==> src/rtl/column_parity_top.sv <==
// Theta (column-parity) stage of the matrix encoder, feeding rotate_top.
// One pass reads all DEPTH slices (after a priming read of the last slice),
// XORs every bit with the parities of two neighbouring columns, and writes
// each result slice back with a one-cycle write pulse.
//
// Ports:
//   clk          rising-edge clock
//   rst          asynchronous active-low reset
//   parity_en    start request, level-sampled in idle
//   cnt_value    slice read address; line_in must be valid in the same cycle
//   line_in      slice data at cnt_value
//   write_enable one-cycle pulse per result slice
//   write_addr   slice index of write_value
//   write_value  theta result slice
//   donee        pass complete, held while parity_en stays high
module column_parity_top #(
  parameter int unsigned LINE_W = 25,
  parameter int unsigned DEPTH  = 64,
  parameter int unsigned ADDR_W = 6
) (
  input  logic              clk,
  input  logic              rst,
  input  logic              parity_en,
  output logic [ADDR_W-1:0] cnt_value,
  input  logic [LINE_W-1:0] line_in,
  output logic              write_enable,
  output logic [ADDR_W-1:0] write_addr,
  output logic [LINE_W-1:0] write_value,
  output logic              donee
);

  typedef enum logic [2:0] {
    StIdle,
    StLoadLast,
    StRead,
    StWrite,
    StFinish
  } state_e;

  localparam logic [ADDR_W-1:0] LastSlice = ADDR_W'(DEPTH - 1);

  state_e            state_q, state_d;
  logic [ADDR_W-1:0] cnt_q, cnt_d;
  logic              we_q, we_d;
  logic [ADDR_W-1:0] addr_q, addr_d;
  logic [LINE_W-1:0] val_q, val_d;
  logic              done_q, done_d;
  logic [4:0]        prev_par_q, prev_par_d;

  logic [4:0]        cur_par;
  logic [4:0]        col_term;
  logic [LINE_W-1:0] theta_out;

  // Column parity of the current slice, then the per-column term mixing
  // column x-1 of this slice with column x+1 of the previous slice.
  always_comb begin
    cur_par   = '0;
    col_term  = '0;
    theta_out = line_in;
    for (int x = 0; x < 5; x++) begin
      cur_par[x] = line_in[x] ^ line_in[5 + x] ^ line_in[10 + x] ^
                   line_in[15 + x] ^ line_in[20 + x];
    end
    for (int x = 0; x < 5; x++) begin
      col_term[x] = cur_par[(x + 4) % 5] ^ prev_par_q[(x + 1) % 5];
    end
    for (int y = 0; y < 5; y++) begin
      for (int x = 0; x < 5; x++) begin
        theta_out[5 * y + x] = line_in[5 * y + x] ^ col_term[x];
      end
    end
  end

  always_comb begin
    state_d    = state_q;
    cnt_d      = cnt_q;
    we_d       = 1'b0;
    addr_d     = addr_q;
    val_d      = val_q;
    done_d     = done_q;
    prev_par_d = prev_par_q;
    unique case (state_q)
      StIdle: begin
        cnt_d = '0;
        if (parity_en) begin
          cnt_d   = LastSlice;
          state_d = StLoadLast;
        end
      end
      StLoadLast: begin
        // Slice 0 needs the parity of the last slice as its "previous".
        prev_par_d = cur_par;
        cnt_d      = '0;
        state_d    = StRead;
      end
      StRead: begin
        val_d      = theta_out;
        addr_d     = cnt_q;
        we_d       = 1'b1;
        prev_par_d = cur_par;
        state_d    = StWrite;
      end
      StWrite: begin
        if (cnt_q == LastSlice) begin
          done_d  = 1'b1;
          state_d = StFinish;
        end else begin
          cnt_d   = cnt_q + ADDR_W'(1);
          state_d = StRead;
        end
      end
      StFinish: begin
        // Waiting for parity_en to drop prevents an immediate restart.
        if (!parity_en) begin
          done_d  = 1'b0;
          cnt_d   = '0;
          state_d = StIdle;
        end
      end
      default: state_d = StIdle;
    endcase
  end

  always_ff @(posedge clk or negedge rst) begin
    if (!rst) begin
      state_q    <= StIdle;
      cnt_q      <= '0;
      we_q       <= 1'b0;
      addr_q     <= '0;
      val_q      <= '0;
      done_q     <= 1'b0;
      prev_par_q <= '0;
    end else begin
      state_q    <= state_d;
      cnt_q      <= cnt_d;
      we_q       <= we_d;
      addr_q     <= addr_d;
      val_q      <= val_d;
      done_q     <= done_d;
      prev_par_q <= prev_par_d;
    end
  end

  assign cnt_value    = cnt_q;
  assign write_enable = we_q;
  assign write_addr   = addr_q;
  assign write_value  = val_q;
  assign donee        = done_q;

endmodule

==> config.mk <==
export PLATFORM = ihp-sg13g2
export DESIGN_NAME = column_parity_top
export DESIGN_NICKNAME = d
export VERILOG_FILES = /design/src/rtl/column_parity_top.sv
export SDC_FILE = /design/constraint.sdc
export NUM_CORES = 1
export LEC_CHECK = 0
export ABC_AREA = 1
export BUFFER_PORTS_ARGS = -buffer_cell sg13g2_buf_4
export CAP_MARGIN = 20
export CORE_MARGIN = 24
export CORE_UTILIZATION = 40
export CTS_BUF_LIST = sg13g2_buf_2
export DETAILED_ROUTE_END_ITERATION = 7
export HOLD_SLACK_MARGIN = 0.15
export RECOVER_POWER = 25
export SYNTH_ARGS = -nofsm -noshare
export SYNTH_HDL_FRONTEND = slang
export SYNTH_SLANG_ARGS = --single-unit
==> constraint.sdc <==
create_clock -name clk -period 1.2 [get_ports clk]
set_input_delay 0.12 -clock clk [delete_from_list [all_inputs] [get_ports clk]]
set_output_delay 0.12 -clock clk [all_outputs]
set_load 0.02 [all_outputs]
==> ihp-sg13g2_excerpts/config.mk <==
# Some lines of ihp-sg13g2/config.mk
# The design's config.mk overrides what is set with ?=.
export DONT_USE_CELLS += \
sg13g2_lgcp_1 \
sg13g2_sighold \
sg13g2_slgcp_1 \
sg13g2_dfrbp_2
export IO_PLACER_V ?= Metal2
export IO_PLACER_H ?= Metal3
export CORE_MARGIN ?= 17.5
export PLACE_DENSITY ?= 0.65
export MIN_ROUTING_LAYER    ?= Metal2
export MAX_ROUTING_LAYER    ?= Metal5
==> ihp-sg13g2_excerpts/tech.lef <==
# Some lines of ihp-sg13g2/lef/sg13g2_tech.lef
LAYER Metal2
  TYPE ROUTING ;
  DIRECTION VERTICAL ;
  PITCH 0.48 ;
  WIDTH 0.20 ;
END Metal2
LAYER Metal3
  TYPE ROUTING ;
  DIRECTION HORIZONTAL ;
  PITCH 0.42 ;
  WIDTH 0.20 ;
END Metal3
LAYER Metal4
  TYPE ROUTING ;
  DIRECTION VERTICAL ;
  PITCH 0.48 ;
  WIDTH 0.20 ;
END Metal4
LAYER Metal5
  TYPE ROUTING ;
  DIRECTION HORIZONTAL ;
  PITCH 0.42 ;
  WIDTH 0.20 ;
END Metal5
# Some lines of ihp-sg13g2/lef/sg13g2_stdcell.lef
SITE CoreSite
  CLASS CORE ;
  SIZE 0.48 BY 3.78 ;
END CoreSite
==> ihp-sg13g2_excerpts/setRC.tcl <==
# Some lines of ihp-sg13g2/setRC.tcl
# kohm/um and pF/um, for estimates until the routed wires are extracted.
set_layer_rc -layer Metal2 -resistance 2.53519E-03 -capacitance 1.69121E-04
set_layer_rc -layer Metal3 -resistance 1.54329E-03 -capacitance 1.82832E-04
set_layer_rc -layer Metal4 -resistance 6.31424E-04 -capacitance 1.66454E-04
set_layer_rc -layer Metal5 -resistance 6.84051E-04 -capacitance 8.57431E-05
set_wire_rc -signal -resistance 2.07259E-03 -capacitance 1.73072E-04
set_wire_rc -clock -resistance 2.48603E-03 -capacitance 1.44812E-04
==> ihp-sg13g2_excerpts/cells.lib <==
/* Parts of the Liberty data used for synthesis and timing (excerpt, values as in the source). It
   holds, for a selection of cell families, the type with the most instances after synthesis of the
   first run. Some cells of the worst setup path after synthesis of the first run are included. Some
   of that path's arcs have their delay table, with only the index points near the path's slews and
   loads. Of an arc's conditions, only those that set its delay on the path are kept. The other
   tables are samples, cut to their first index points. Everything else is left out. */
/* ihp-sg13g2/lib/sg13g2_stdcell_typ_1p20V_25C.lib */
library (sg13g2_stdcell_typ_1p20V_25C) {
  delay_model : table_lookup;
  capacitive_load_unit (1,pf);
  leakage_power_unit : "1pW";
  time_unit : "1ns";
  voltage_unit : "1V";
  nom_temperature : 25;
  nom_voltage : 1.2;
  operating_conditions (sg13g2_stdcell_typ_1p20V_25C) {
    process : 1;
    temperature : 25;
    voltage : 1.2;
  }
  lu_table_template (TIMING_DELAY_7x7ds1) {
    variable_1 : input_net_transition;
    variable_2 : total_output_net_capacitance;
  }
  power_lut_template (passive_POWER_7x1ds1) {
    variable_1 : input_transition_time;
  }
  cell (sg13g2_a21o_1) {
    area : 12.7008;
    pin (X) {
      direction : "output";
      function : "((A1*A2)+B1)";
      max_capacitance : 0.3;
      timing () {
        related_pin : "A1";
        timing_sense : positive_unate;
        timing_type : combinational;
        when : "!B1";
        cell_fall (TIMING_DELAY_7x7ds1) {
          index_1 ("0.0186, 0.0966");
          index_2 ("0.001, 0.0234, 0.039");
          values ( \
            "0.0920313, 0.15567, 0.191379", \
            "0.121914, 0.18623, 0.222115" \
          );
        }
      }
    }
    pin (A1) {
      direction : "input";
      capacitance : 0.00271758;
      rise_capacitance : 0.00270998;
      fall_capacitance : 0.00272519;
    }
    pin (A2) {
      direction : "input";
      capacitance : 0.00280734;
      rise_capacitance : 0.00285139;
      fall_capacitance : 0.00276328;
    }
    pin (B1) {
      direction : "input";
      capacitance : 0.00263163;
      rise_capacitance : 0.00269596;
      fall_capacitance : 0.00256731;
    }
  }
  cell (sg13g2_dfrbpq_1) {
    area : 48.9888;
    cell_leakage_power : 510.516;
    pin (Q) {
      direction : "output";
      function : "IQ";
      max_capacitance : 0.3;
      timing () {
        related_pin : "CLK";
        timing_sense : non_unate;
        timing_type : rising_edge;
        cell_rise (TIMING_DELAY_7x7ds1) {
          index_1 ("0.0186, 0.0966");
          index_2 ("0.001, 0.0234, 0.039");
          values ( \
            "0.156312, 0.221556, 0.264872", \
            "0.193883, 0.259702, 0.303134" \
          );
        }
      }
    }
    pin (CLK) {
      direction : "input";
      capacitance : 0.00276968;
      rise_capacitance : 0.00296935;
      fall_capacitance : 0.00253673;
      internal_power () {
        rise_power (passive_POWER_7x1ds1) {
          index_1 ("0.0186, 0.0966, 0.174");
          values ( \
            "0.0110468, 0.0106605, 0.0106869" \
          );
        }
      }
    }
    pin (D) {
      direction : "input";
      capacitance : 0.00141962;
      rise_capacitance : 0.00140953;
      fall_capacitance : 0.00142972;
    }
    pin (RESET_B) {
      direction : "input";
      capacitance : 0.00508666;
      rise_capacitance : 0.00509659;
      fall_capacitance : 0.00507838;
    }
    ff (IQ,IQN) {
      clear : "RESET_B'";
      clocked_on : "CLK";
      next_state : "D";
    }
  }
  cell (sg13g2_inv_1) {
    area : 5.4432;
    cell_leakage_power : 63.0032;
    pin (Y) {
      direction : "output";
      function : "!(A)";
      max_capacitance : 0.3;
    }
    pin (A) {
      direction : "input";
      capacitance : 0.00286745;
      rise_capacitance : 0.0029192;
      fall_capacitance : 0.00281571;
    }
  }
  cell (sg13g2_nand2_2) {
    area : 10.8864;
    pin (Y) {
      direction : "output";
      function : "!(A*B)";
      max_capacitance : 0.6;
      timing () {
        related_pin : "A";
        timing_sense : negative_unate;
        timing_type : combinational;
        cell_rise (TIMING_DELAY_7x7ds1) {
          index_1 ("0.0966, 0.174");
          index_2 ("0.001, 0.0468");
          values ( \
            "0.0389719, 0.129352", \
            "0.0479238, 0.162963" \
          );
        }
      }
    }
    pin (A) {
      direction : "input";
      capacitance : 0.00559162;
      rise_capacitance : 0.00568422;
      fall_capacitance : 0.00549903;
    }
    pin (B) {
      direction : "input";
      capacitance : 0.00571313;
      rise_capacitance : 0.00595231;
      fall_capacitance : 0.00547395;
    }
  }
  cell (sg13g2_nand3_1) {
    area : 9.072;
    cell_leakage_power : 87.1848;
    pin (Y) {
      direction : "output";
      function : "!(A*B*C)";
      max_capacitance : 0.3;
    }
    pin (A) {
      direction : "input";
      capacitance : 0.00287977;
      rise_capacitance : 0.00291574;
      fall_capacitance : 0.0028438;
    }
    pin (B) {
      direction : "input";
      capacitance : 0.00300949;
      rise_capacitance : 0.00311491;
      fall_capacitance : 0.00290407;
    }
    pin (C) {
      direction : "input";
      capacitance : 0.00297917;
      rise_capacitance : 0.00310025;
      fall_capacitance : 0.00285809;
    }
  }
  cell (sg13g2_nor2_2) {
    area : 10.8864;
    pin (Y) {
      direction : "output";
      function : "!(A+B)";
      max_capacitance : 0.3;
      timing () {
        related_pin : "B";
        timing_sense : negative_unate;
        timing_type : combinational;
        cell_rise (TIMING_DELAY_7x7ds1) {
          index_1 ("0.0186, 0.0966");
          index_2 ("0.001, 0.0234, 0.039");
          values ( \
            "0.0310609, 0.0993172, 0.144975", \
            "0.0515849, 0.133242, 0.179925" \
          );
        }
      }
    }
    pin (A) {
      direction : "input";
      capacitance : 0.00580332;
      rise_capacitance : 0.0057576;
      fall_capacitance : 0.00584904;
    }
    pin (B) {
      direction : "input";
      capacitance : 0.00560432;
      rise_capacitance : 0.00575112;
      fall_capacitance : 0.00545751;
    }
  }
  cell (sg13g2_o21ai_1) {
    area : 9.072;
    pin (Y) {
      direction : "output";
      function : "!((A1+A2)*B1)";
      max_capacitance : 0.3;
      timing () {
        related_pin : "B1";
        timing_sense : negative_unate;
        timing_type : combinational;
        when : "(!A1 * A2)";
        cell_rise (TIMING_DELAY_7x7ds1) {
          index_1 ("0.0186, 0.0966");
          index_2 ("0.001, 0.0234");
          values ( \
            "0.0262113, 0.103863", \
            "0.049992, 0.147256" \
          );
        }
      }
    }
    pin (A1) {
      direction : "input";
      capacitance : 0.00337155;
      rise_capacitance : 0.00346418;
      fall_capacitance : 0.00327892;
    }
    pin (A2) {
      direction : "input";
      capacitance : 0.0033406;
      rise_capacitance : 0.00352754;
      fall_capacitance : 0.00315366;
    }
    pin (B1) {
      direction : "input";
      capacitance : 0.00320963;
      rise_capacitance : 0.00329962;
      fall_capacitance : 0.00311964;
    }
  }
}
==> After elaboration in Yosys (flattened, before gate mapping) <==
Index checks and enable logic that the tools add are counted.
{ "word_totals": {"memories": 0, "elab_cells": 86, "regBits": 47, "romBits": 0, "mem_bits_rw": 0, "latch_bits": 0} }
{ "classes": {"n_eq_ne": 9, "n_addsub": 1, "div_mod_pow": 0, "multipliers": 0, "bitwise_logic": 50, "n_mux": 12, "n_reduce_logical": 7, "shifts": 0, "magnitude_cmp": 0} }
{ "op_table": {"columns": ["cell", "n"], "rows": [
  ["$xor 1x1->1", 50],
  ["$pmux 6 s4", 1],
  ["$mux 6", 3],
  ["$pmux 3 s5", 1],
  ["$mux 3", 3],
  ["$ne 2x2->1 const B", 4],
  ["$add 6x1->6 const B", 1],
  ["$eq 3x2->1 const B", 2],
  ["$eq 6x6->1 const B", 1],
  ["$reduce_and 3->1", 2],
  ["$reduce_bool 4->1", 1],
  ["$eq 3x1->1 const B", 1],
  ["$eq 3x3->1 const B", 1],
  ["$logic_not 3->1", 1],
  ["$mux 1", 3],
  ["$pmux 1 s2", 1],
  ["$reduce_and 2->1", 1],
  ["$reduce_bool 2->1", 1],
  ["$reduce_or 2->1", 1]
]} }

==> Depth between registers and ports, before layout <==
Gate-level depths: netlist of the first run.
{ "depth": {"word_depth": 6, "depth_mapped": 11, "mapped_depth_nobuf": 11} }

==> Least setup slack after synthesis of the first run <==
OpenSTA, ideal clock, no wires.
{ "synth_path": {"path_kind": "register to register", "from": "register cnt_q[0], in the netlist cnt_value[0]", "to": "register cnt_q[5], in the netlist cnt_value[5]", "required_ns": 1.071, "t_arrival_ns": 0.935, "setup_time_ns": 0.129, "slack_ns": 0.136, "n_path_buf": 0, "stages_incl_launch_ff": 10, "cell_sequence": "dfrbpq_1 nand2_2 nor2_2 nand2_2 nor2_2 nand3_1 nand2_2 inv_2 a21o_1 o21ai_1"} }
{ "synth_via": {"elab_chain_cells": 3} }
{ "synth_lines": {"columns": ["element", "line", "source"], "rows": [
  ["start: declaration", "43", "logic [ADDR_W-1:0] cnt_q, cnt_d;"],
  ["start signal: assignment", "135", "cnt_q <= cnt_d;"],
  ["$add 6x1->6 / $eq 6x6->1 (equally long branches)", "108, 104", null],
  ["$mux 6 / $ne 2x2->1 (equally long branches)", null, null],
  ["$pmux 6 s4 / $reduce_and 3->1 (equally long branches)", null, null]
]} }
Parallel ways exist; a longest one is shown, timed or not. The select of a mux whose other input is x is not followed.
A chain may end at the register's enable or synchronous reset.

==> Final worst setup path of the first run <==
{ "layout_path": {"from": "input line_in[10]", "to": "register val_q[6], in the netlist write_value[6]"} }
{ "layout_via": {"elab_chain_cells": 5} }
{ "layout_lines": {"columns": ["element", "line", "source"], "rows": [
  ["start: declaration", "25", "input logic [LINE_W-1:0] line_in,"],
  ["$xor 1x1->1 (2 in series)", "61", "cur_par[x] = line_in[x] ^ line_in[5 + x] ^ line_in[10 + x] ^"],
  ["$xor 1x1->1", "62", "line_in[15 + x] ^ line_in[20 + x];"],
  ["$xor 1x1->1", "65", "col_term[x] = cur_par[(x + 4) % 5] ^ prev_par_q[(x + 1) % 5];"],
  ["$xor 1x1->1", "69", "theta_out[5 * y + x] = line_in[5 * y + x] ^ col_term[x];"],
  ["end signal: assignment", "138", "val_q <= val_d;"],
  ["end: declaration", "46", "logic [LINE_W-1:0] val_q, val_d;"]
]} }
Every way passes these cells.

==> Use of the excerpt's cells after synthesis of the first run <==
{ "synth_cells_by_type": {"columns": ["cell_type", "n", "total_area_um2"], "rows": [
  ["nand3_1", 100, 907.2],
  ["dfrbpq_1", 47, 2302.5],
  ["inv_1", 39, 212.3],
  ["o21ai_1", 13, 117.9],
  ["nand2_2", 6, 65.3],
  ["nor2_2", 5, 54.4],
  ["a21o_1", 1, 12.7],
  ["other types (11)", 149, 1222.7],
  ["all cells", 360, 4895.0]
]} }

==> Slew, load and delay along the worst setup path after synthesis of the first run <==
OpenSTA, ideal clock, no wires.
{ "synth_launch": {"path_kind": "register to register", "launch_clk_at_ns": 0.0000} }
{ "synth_arcs": {"columns": ["cell_type", "arc", "edge_in_out", "input_transition_ns", "fanout", "load_pF", "cell_delay_ns"], "rows": [
  ["dfrbpq_1", "CLK -> Q", "rise -> rise", 0.0000, 4, 0.0321, 0.2365],
  ["nand2_2", "A -> Y", "rise -> fall", 0.1378, 3, 0.0111, 0.0846],
  ["nor2_2", "B -> Y", "fall -> rise", 0.0645, 3, 0.0114, 0.0786],
  ["nand2_2", "A -> Y", "rise -> fall", 0.0715, 4, 0.0143, 0.0752],
  ["nor2_2", "B -> Y", "fall -> rise", 0.0645, 3, 0.0090, 0.0703],
  ["nand3_1", "A -> Y", "rise -> fall", 0.0623, 3, 0.0115, 0.1248],
  ["nand2_2", "A -> Y", "fall -> rise", 0.1259, 4, 0.0181, 0.0797],
  ["inv_2", "A -> Y", "rise -> fall", 0.0651, 5, 0.0152, 0.0496],
  ["a21o_1", "A1 -> X", "fall -> fall", 0.0368, 1, 0.0031, 0.1051],
  ["o21ai_1", "B1 -> Y", "fall -> rise", 0.0282, 1, 0.0014, 0.0306]
]} }
{ "synth_capture": {"t_arrival_ns": 0.9349, "required_ns": 1.0711, "slack_ns": 0.1362} }

==> flow_summary.yaml, run 1 <==
pwr:
  powerDensity_mw_per_mm2: 1050
  p_sw_w: 0.00236
  clockPowerShare_pct: 6.9
  p_comb_share_pct: 44.8
  p_int_w: 0.00477
  p_leak_nw: 352
  seqPwrFrac_pct: 48.3
  p_sw_share_pct: 33.0
  ir_worst_vdd_mv: 21.6
sta:
  fmax_ghz: 0.816
  clock_skew_ns: 0.0117
  finalWorstSetupSlack_ns: -0.0257
  hold_violations: 0
  finalCritPeriodShare_pct: 102
  drv_slew: 0
  drv_fanout: 0
  tightest_slew_ns: 0.239
  period_minus_slack_ns: 1.23
  finalSetupViolCount: 1
  finalSetupTns_ns: -0.0257
  maxSlewHeadroom_pct: 90.5
  rsz0062_at_grt: "yes"
route:
  drc: 0
  avgViaCountPerCell: 5.71
  drtIter0Drc: 207
  drt_first_pass_iters: 4
  wirelength_um: 10900
  via_count: 2846
  antenna_left: 0
  routedWlPerCell_um: 22.0
worst_setup_path:
  critPathCaptureType: "register"
  critical_path_required_ns: 1.35
  arrival_ns: 1.38
  crit_path_start_kind: "primary input"
  reg2regPathDepth: 9
  path_max_fanout: 5
  crit_type: "in -> reg"
die:
  core_area_mm2: 0.0117
  start_util_pct: 41.9
  dieArea_mm2: 0.0252
  die-width_um: 159
  n_tap_cell: 0
  dieHeight_um: 159
  row_count: 28
  io_pins: 67
layout:
  stdcell_count: 498
  diodes: 0
  layout-drive-gt1-share_pct: 24.1
  final_nets: 527
  final_core_util_pct: 58.0
  layout_common_cells: "nand3_1 (100), nand2_1 (85), buf_4 (77)"
  final_common_cell: "nand3_1"
  area_growth_syn_to_layout_pct: 38.5
min_path:
  hold_depth: 4
  hold_class: "in -> reg"
clock_tree:
  cts_tree: "built"
  cts_max_level: 3
  numCtsBuffers: 9
  cts.clk_slew.worst_paths_ns: 0.08
  cts_buffer_depth: 2
  cts_sinks: 47
  clockRootBuffer: "buf_2"
  clk_latency_ns: 0.27
grt:
  antenna_found_initial: 0
  overflow: 0
  grt_pass1_vias: 2840
  grt_max_degree: 9
  gr-usage-all-layers_pct: 5.79
  grt_pass1_wl_um: 17400
run_status:
  violations: "setup timing"
  outcome: "finished, violations left"
synthesis:
  postSynthAreaPerCell_um2: 13.6
  ys_ff_latch: 47
  synth_xor_area_share_pct: 1.48
  synth-simple-area-share_pct: 39.7
  yosys.area.top_type_share_pct: 47.0
  synth_comb_area_leader: "simple AND/OR/NAND/NOR gates"
  synth_top_area_cell: "dfrbpq_1"
  synthTopCellsByArea: "dfrbpq_1 (47%), nand3_1 (19%), nand2_1 (14%), inv_1 (4.3%), nand3b_1 (2.6%)"
  yosys.cell_types.count: 18
  netlist_instances: 360
  syn-cell-area_mm2: 0.00490
  synth_seq_area_share_pct: 47.0
  synth_fp_nets: 388
  ys_warn_count: 1
  synth_compound_area_share_pct: 5.85
  synth_mux_area_share_pct: 0
placement:
  dpl.hpwl_um: 8510
  place.gp.congestion: 0.490
  dp.cells: 441
  detailedPlace.worstSlack_ns: 0.0422
  port_buffers: 66
flow_run:
  cap_viol_max_count: 0
power groups by stage:
stage | clock [W] | sequential (W) | combinational [W]
floorplan | 0 | 0.00376 | 0.00139
global placement | 0 | 0.00348 | 0.00299
detailed placement | 0 | 0.00349 | 0.00303
CTS | 0.000508 | 0.00345 | 0.00309
global route | 0.000574 | 0.00351 | 0.00357
finish | 0.000494 | 0.00344 | 0.00319
critical path, stage by stage:
cell           delay (ns)
dlygate4sd3_1        0.36
buf_4                0.08
inv_1                0.05
nand2_2              0.07
nand3_1              0.06
buf_4                0.11
nand3_1              0.13
nand3_1              0.07
buf_4                0.11
nand3_1              0.10
nand3_1              0.07
nand2_1              0.05
cells by family (layout without fill, tap and decap cells):
family,count (synthesis),count (layout)
xor+xnor,5,5
flops,47,47
buf+inv,49,187
simple gates,229,229
compound gates,30,30
final timing paths:
check | from | endpoint | slack (ns)
worst max-delay path | line_in[10] | write_value[6] | -0.03
worst min-delay path | line_in[12] | write_value[12] | 0.13
worst max register to register | cnt_value[0] | cnt_value[5] | 0.10
worst min register to register | write_value[18] | write_value[18] | 0.30
max in group asynchronous | rst | write_value[11] | 0.18
min in group asynchronous | rst | write_addr[4] | 0.52
Yosys cell counts (all sizes together):
master	n
nor3	1
nand2	103
a21oi	10
nand3b	10
buf	6
dfrbpq	47
nand3	100
nand2b	2
xor2	5
a21o	1
o21ai	13
inv	43
nor2	13
a22oi	6
routing by layer:
metal | GRT usage, % | vias up | part of all wire, % | routed length, um
Metal1 | - | 1509 | - | -
Metal2 | 14.9 | 1280 | 55 | 5980
Metal3 | 8.92 | 57 | 43 | 4730
Metal4 | 0 | 0 | 2.1 | 234
Metal5 | 0 | - | 0 | 0
metrics by stage:
step / hold slack, ns / power (W) / instance area (um^2)
3_5_place_dp: 0.286 / 0.00652 / 5990
6_report: 0.134 / 0.00713 / 6780
4_1_cts: 0.116 / 0.00705 / 6470
3_3_place_gp: 0.283 / 0.00647 / 5990
2_1_floorplan: 0.217 / 0.00515 / 4900
5_1_grt: 0.103 / 0.00765 / 6780
state kept, by name, indices dropped and copies added (netlist names):
name,flops
cnt_value,6
donee,1
prev_par_q,5
state_q,3
write_addr,6
write_enable,1
write_value,25
cell type report:
| class | instances | area, um^2 |
|---|---|---|
| Clock inverter | 1 | 5.44 |
| Inverter | 43 | 241 |
| Timing Repair Buffer | 134 | 1800 |
| Sequential cell | 47 | 2310 |
| Clock buffer | 9 | 81.6 |
| Multi-Input combinational cell | 264 | 2350 |
| Fill cell | 657 | 4900 |
timing repair:
action,CTS,global route
setup buffers,0,20
resized for setup,0,16
hold buffers,24,3
hold endpoints to repair,32,4
setup endpoints to repair,0,32
(Power assumes the default switching activity.)
==> run 2, diff against run 1 <==
Settings changed: REMOVE_ABC_BUFFERS set to 1.
==> run 2 against run 1 <==
Clock skew hardly changed. Cell area fell by 1.0%. Global-route usage is 0.065 points higher. Largest cell class unchanged. Die area is the same. Critical endpoint is now write_value[2]. The run now ends clean. Combinational power shrank 1%. Register-to-register slack hardly changed. Non-clock buffer count shrank 4. Core utilization is 0.61 points lower. Maximum frequency grew 4.1%. Highest routed layer unchanged. Largest power group unchanged.
==> flow_summary.yaml, run 2 (same netlist as run 1, synthesis figures left out) <==
min_path:
  worstHoldEndpoint: "write_value[10]"
  hold_depth: 5
  worstHoldStart: "line_in[10]"
  hold_class: "in -> reg"
layout:
  diodes: 0
  final_common_cell: "nand3_1"
  area_growth_syn_to_layout_pct: 37.1
  multi_input_area_mm2: 0.00235
  layout_common_cells: "nand3_1 (100), nand2_1 (83), buf_4 (72)"
  layout-drive-gt1-share_pct: 23.9
  final_nets: 523
  largest_register_ffs: 25
  seqCellArea_mm2: 0.00231
  fill_cells: 687
clock_tree:
  clk_latency_ns: 0.26
  cts_max_level: 3
  clockRootBuffer: "buf_2"
  cts_sinks: 47
  numCtsBuffers: 9
  cts.clk_slew.worst_paths_ns: 0.07
  cts_tree: "built"
  cts_buffer_depth: 2
pwr:
  ir_worst_vdd_mv: 11.9
  powerDensity_mw_per_mm2: 1050
  p_leak_nw: 349
worst_setup_path:
  r2r-start: "cnt_value[0]"
  critPathCaptureType: "register"
  reg2reg_slack_ns: 0.11
  crit_type: "in -> reg"
  reg2regPathDepth: 9
  crit_path_start_kind: "primary input"
  critical_path_required_ns: 1.35
  reg2reg_to: "cnt_value[1]"
  arrival_ns: 1.33
  path_max_fanout: 5
sta:
  finalCritPeriodShare_pct: 98.1
  hold_slack_ns: 0.168
  drv_slew: 0
  clock_skew_ns: 0.0118
  drv_fanout: 0
  tightest_slew_ns: 0.221
  period_minus_slack_ns: 1.18
  fmax_ghz: 0.849
  finalSetupTns_ns: 0
  finalSetupViolCount: 0
  hold_violations: 0
  maxSlewHeadroom_pct: 91.2
run_status:
  outcome: "completed"
grt:
  antenna_found_initial: 0
  grt_pass1_wl_um: 17400
  grt_max_degree: 9
  grt_pass1_vias: 2881
  overflow: 0
  gr-usage-all-layers_pct: 5.86
route:
  drtIter0Drc: 138
  wirelength_um: 11100
  via_count: 2800
  avgViaCountPerCell: 5.67
  routedWlPerCell_um: 22.4
  antenna_left: 0
  drt_first_pass_iters: 4
  drc: 0
die:
  core_area_mm2: 0.0117
  die-width_um: 159
  dieHeight_um: 159
  dieArea_mm2: 0.0252
  row_count: 28
  io_pins: 67
  start_util_pct: 41.9
  n_tap_cell: 0
placement:
  place.gp.congestion: 0.481
  port_buffers: 66
  dpl.hpwl_um: 8540
flow_run:
  cap_viol_max_count: 0
-- run 2: changes by cell type in the layout (fill, tap and decap cells not counted), sizes merged --
cell	previous run	this run
buf	116	112
-- run 2: cell type report --
type | instances | share of cell area, %
inverters | 43 | 3.65
flip-flops and latches | 47 | 34.4
multi-input cells | 264 | 35.1
repair buffers | 130 | 25.6
clock inverters | 1 | 0.0811
clock buffers | 9 | 1.22
-- run 2: how the worst max path moves through the flow --
stage,to,startpoint,slack [ns]
after CTS,write_value[17],line_in[11],0.01
after global routing,write_value[5],line_in[19],-0.03
after detailed placement,write_value[21],line_in[10],0.06
final,write_value[2],line_in[1],0.02
after global placement,cnt_value[5],cnt_value[0],0.13
after floorplan,write_value[0],state_q[2],-0.66
-- run 2: power by group --
| part | total (W) | internal [W] | switching, W |
|---|---|---|---|
| clock | 0.000479 | 0.000151 | 0.000328 |
| sequential | 0.00344 | 0.00317 | 0.000272 |
| combinational | 0.00315 | 0.00140 | 0.00176 |
-- run 2: what timing repair did --
item	CTS	global route
resized for setup	0	20
setup buffers	0	17
hold buffers	26	1
endpoints found under the hold margin	29	1
setup endpoints to repair	0	30
-- run 2: critical path, stage by stage --
cell and delay, ns:
dlygate4sd3_1 0.35, buf_4 0.09, inv_1 0.04, nand2_1 0.05, nand3_1 0.16, nand3_1 0.13, nand3_1 0.12, buf_4 0.11
nand3_1 0.04, nand3_1 0.08, nand2_1 0.04
-- run 2: through the flow --
stage / power (W) / std cells / setup WS (ns) / utilization, % / instance area (um^2)
global placement: 0.00641 / 442 / 0.135 / 51.1 / 5970
global route: 0.00756 / 494 / -0.0282 / 57.4 / 6710
finish: 0.00707 / 494 / 0.0223 / 57.4 / 6710
floorplan: 0.00511 / 354 / -0.660 / - / 4850
detailed placement: 0.00647 / 442 / 0.0555 / 51.1 / 5970
CTS: 0.00699 / 478 / 0.0113 / 55.5 / 6480
-- run 2: metal layers --
layer   routed length [um]  vias up  GRT usage (%)
Metal4                 306        0              0
Metal1                   -     1500              -
Metal2                5890     1245           14.4
Metal3                4890       55           9.57
Metal5                   0        -              0
==> run 3, diff against run 2 <==
Settings changed: CORE_ASPECT_RATIO set to 0.9, CORE_UTILIZATION 40 to 35.
==> run 3 against run 2 <==
The run now ends with setup timing unresolved. Power grew 0.91%. Cell count grew 1.6%. Global-route usage shrank 0.53 points. Critical path depth grew 1. Clock-buffer cell count is the same. Routed wire length grew 0.82%. Setup slack lost 0.043 ns. Sequential share of layout area shrank 0.46 points. Via count is essentially flat. Clock power is essentially flat. Core utilization shrank 7.6 points. Largest cell class unchanged. Highest routed layer unchanged.
==> flow_summary.yaml, run 3 (same netlist as run 1, synthesis figures left out) <==
layout:
  final_area_mm2: 0.00679
  final_common_cell: "nand3_1"
  area_growth_syn_to_layout_pct: 38.8
  final_core_util_pct: 49.9
  largest_register_ffs: 25
  final_nets: 531
  diodes: 0
  layout_common_cells: "nand3_1 (100), nand2_1 (83), buf_4 (76)"
  layout-drive-gt1-share_pct: 24.1
  stdcell_count: 502
route:
  drtIter0Drc: 131
  antenna_left: 0
  via_count: 2798
  wirelength_um: 11200
  routedWlPerCell_um: 22.3
  drc: 0
  avgViaCountPerCell: 5.57
  drt_first_pass_iters: 4
sta:
  hold_violations: 0
  fmax_ghz: 0.819
  drv_slew: 0
  period_minus_slack_ns: 1.22
  drv_fanout: 0
  finalSetupViolCount: 4
  clock_skew_ns: 0.0148
  rsz0062_at_grt: "yes"
  tightest_slew_ns: 0.240
  finalWorstSetupSlack_ns: -0.0209
  maxSlewHeadroom_pct: 90.4
  hold_slack_ns: 0.173
  finalCritPeriodShare_pct: 102
grt:
  grt_pass1_vias: 2824
  antenna_found_initial: 0
  gr-usage-all-layers_pct: 5.33
  grt_max_degree: 9
  overflow: 0
  grt_pass1_wl_um: 17100
worst_setup_path:
  critPathCaptureType: "register"
  reg2reg_slack_ns: 0.12
  crit_path_start_kind: "primary input"
  arrival_ns: 1.36
  critical_path_required_ns: 1.33
  crit_type: "in -> reg"
  path_max_fanout: 5
  reg2regPathDepth: 9
die:
  die-width_um: 173
  dieArea_mm2: 0.0277
  dieHeight_um: 160
  core_area_mm2: 0.0136
  n_tap_cell: 0
  row_count: 29
  start_util_pct: 35.9
  io_pins: 67
clock_tree:
  clockRootBuffer: "buf_2"
  numCtsBuffers: 9
  cts_buffer_depth: 2
  clk_latency_ns: 0.26
  cts_max_level: 3
  cts_sinks: 47
  cts.clk_slew.worst_paths_ns: 0.06
  cts_tree: "built"
min_path:
  hold_class: "in -> reg"
  hold_depth: 5
pwr:
  powerDensity_mw_per_mm2: 1050
  p_leak_nw: 471
  ir_worst_vdd_mv: 15.9
  p_total_w: 0.00714
run_status:
  outcome: "finished, violations left"
  violations: "setup timing"
placement:
  dpl.hpwl_um: 8700
  dp.cells: 440
  place.gp.congestion: 0.500
  port_buffers: 66
  placed_cell_area_mm2: 0.00597
flow_run:
  cap_viol_max_count: 0
## run 3: path summary, 6_finish.rpt
kind,to,start
worst max-delay path,write_value[12],line_in[1]
min in group asynchronous,write_addr[1],rst
worst max register to register,cnt_value[5],cnt_value[1]
worst min register to register,write_value[4],write_value[4]
worst min-delay path,write_value[4],line_in[4]
max in group asynchronous,write_value[4],rst
## run 3: stage by stage
stage / setup WS, ns / setup TNS (ns)
after floorplan: -0.660 / -19.85
after global placement: 0.111 / 0
after detailed placement: 0.0840 / 0
after CTS: 0.00591 / 0
after global routing: -0.0429 / -0.273
final: -0.0209 / -0.0590
## run 3: per-layer routing
layer | track usage, % | routed length, um
Metal5 | 0 | 0
Metal4 | 0 | 129
Metal3 | 8.73 | 5090
Metal2 | 13.0 | 5950
## run 3: power by group
group,switching (W),internal [W],total [W]
combinational,0.00177,0.00144,0.00321
clock,0.000330,0.000151,0.000481
sequential,0.000277,0.00317,0.00344
total,0.00238,0.00476,0.00714
## run 3: cell type report
type / count / area (um^2)
sequential: 47 / 2300
fill: 817 / 6830
clock buffer: 9 / 81.6
clock inverter: 1 / 5.44
timing repair buffer: 138 / 1810
inverter: 43 / 241
multi-input combinational: 264 / 2350
## run 3: repair_timing
item                       4_1_cts  5_1_grt
hold buffers                    27        0
gates resized for setup          0       17
setup endpoints to repair        0       31
setup buffers                    0       25
hold endpoints to repair        33        0
## run 3: critical path, cell delays in order
cell and delay (ns):
dlygate4sd3_1 0.36, buf_4 0.10, inv_1 0.04, nand2_1 0.05, nand3_1 0.14, buf_1 0.11
nand3_1 0.06, nand3_1 0.11, buf_4 0.11, nand3_1 0.04, nand3_1 0.07, nand2_1 0.04
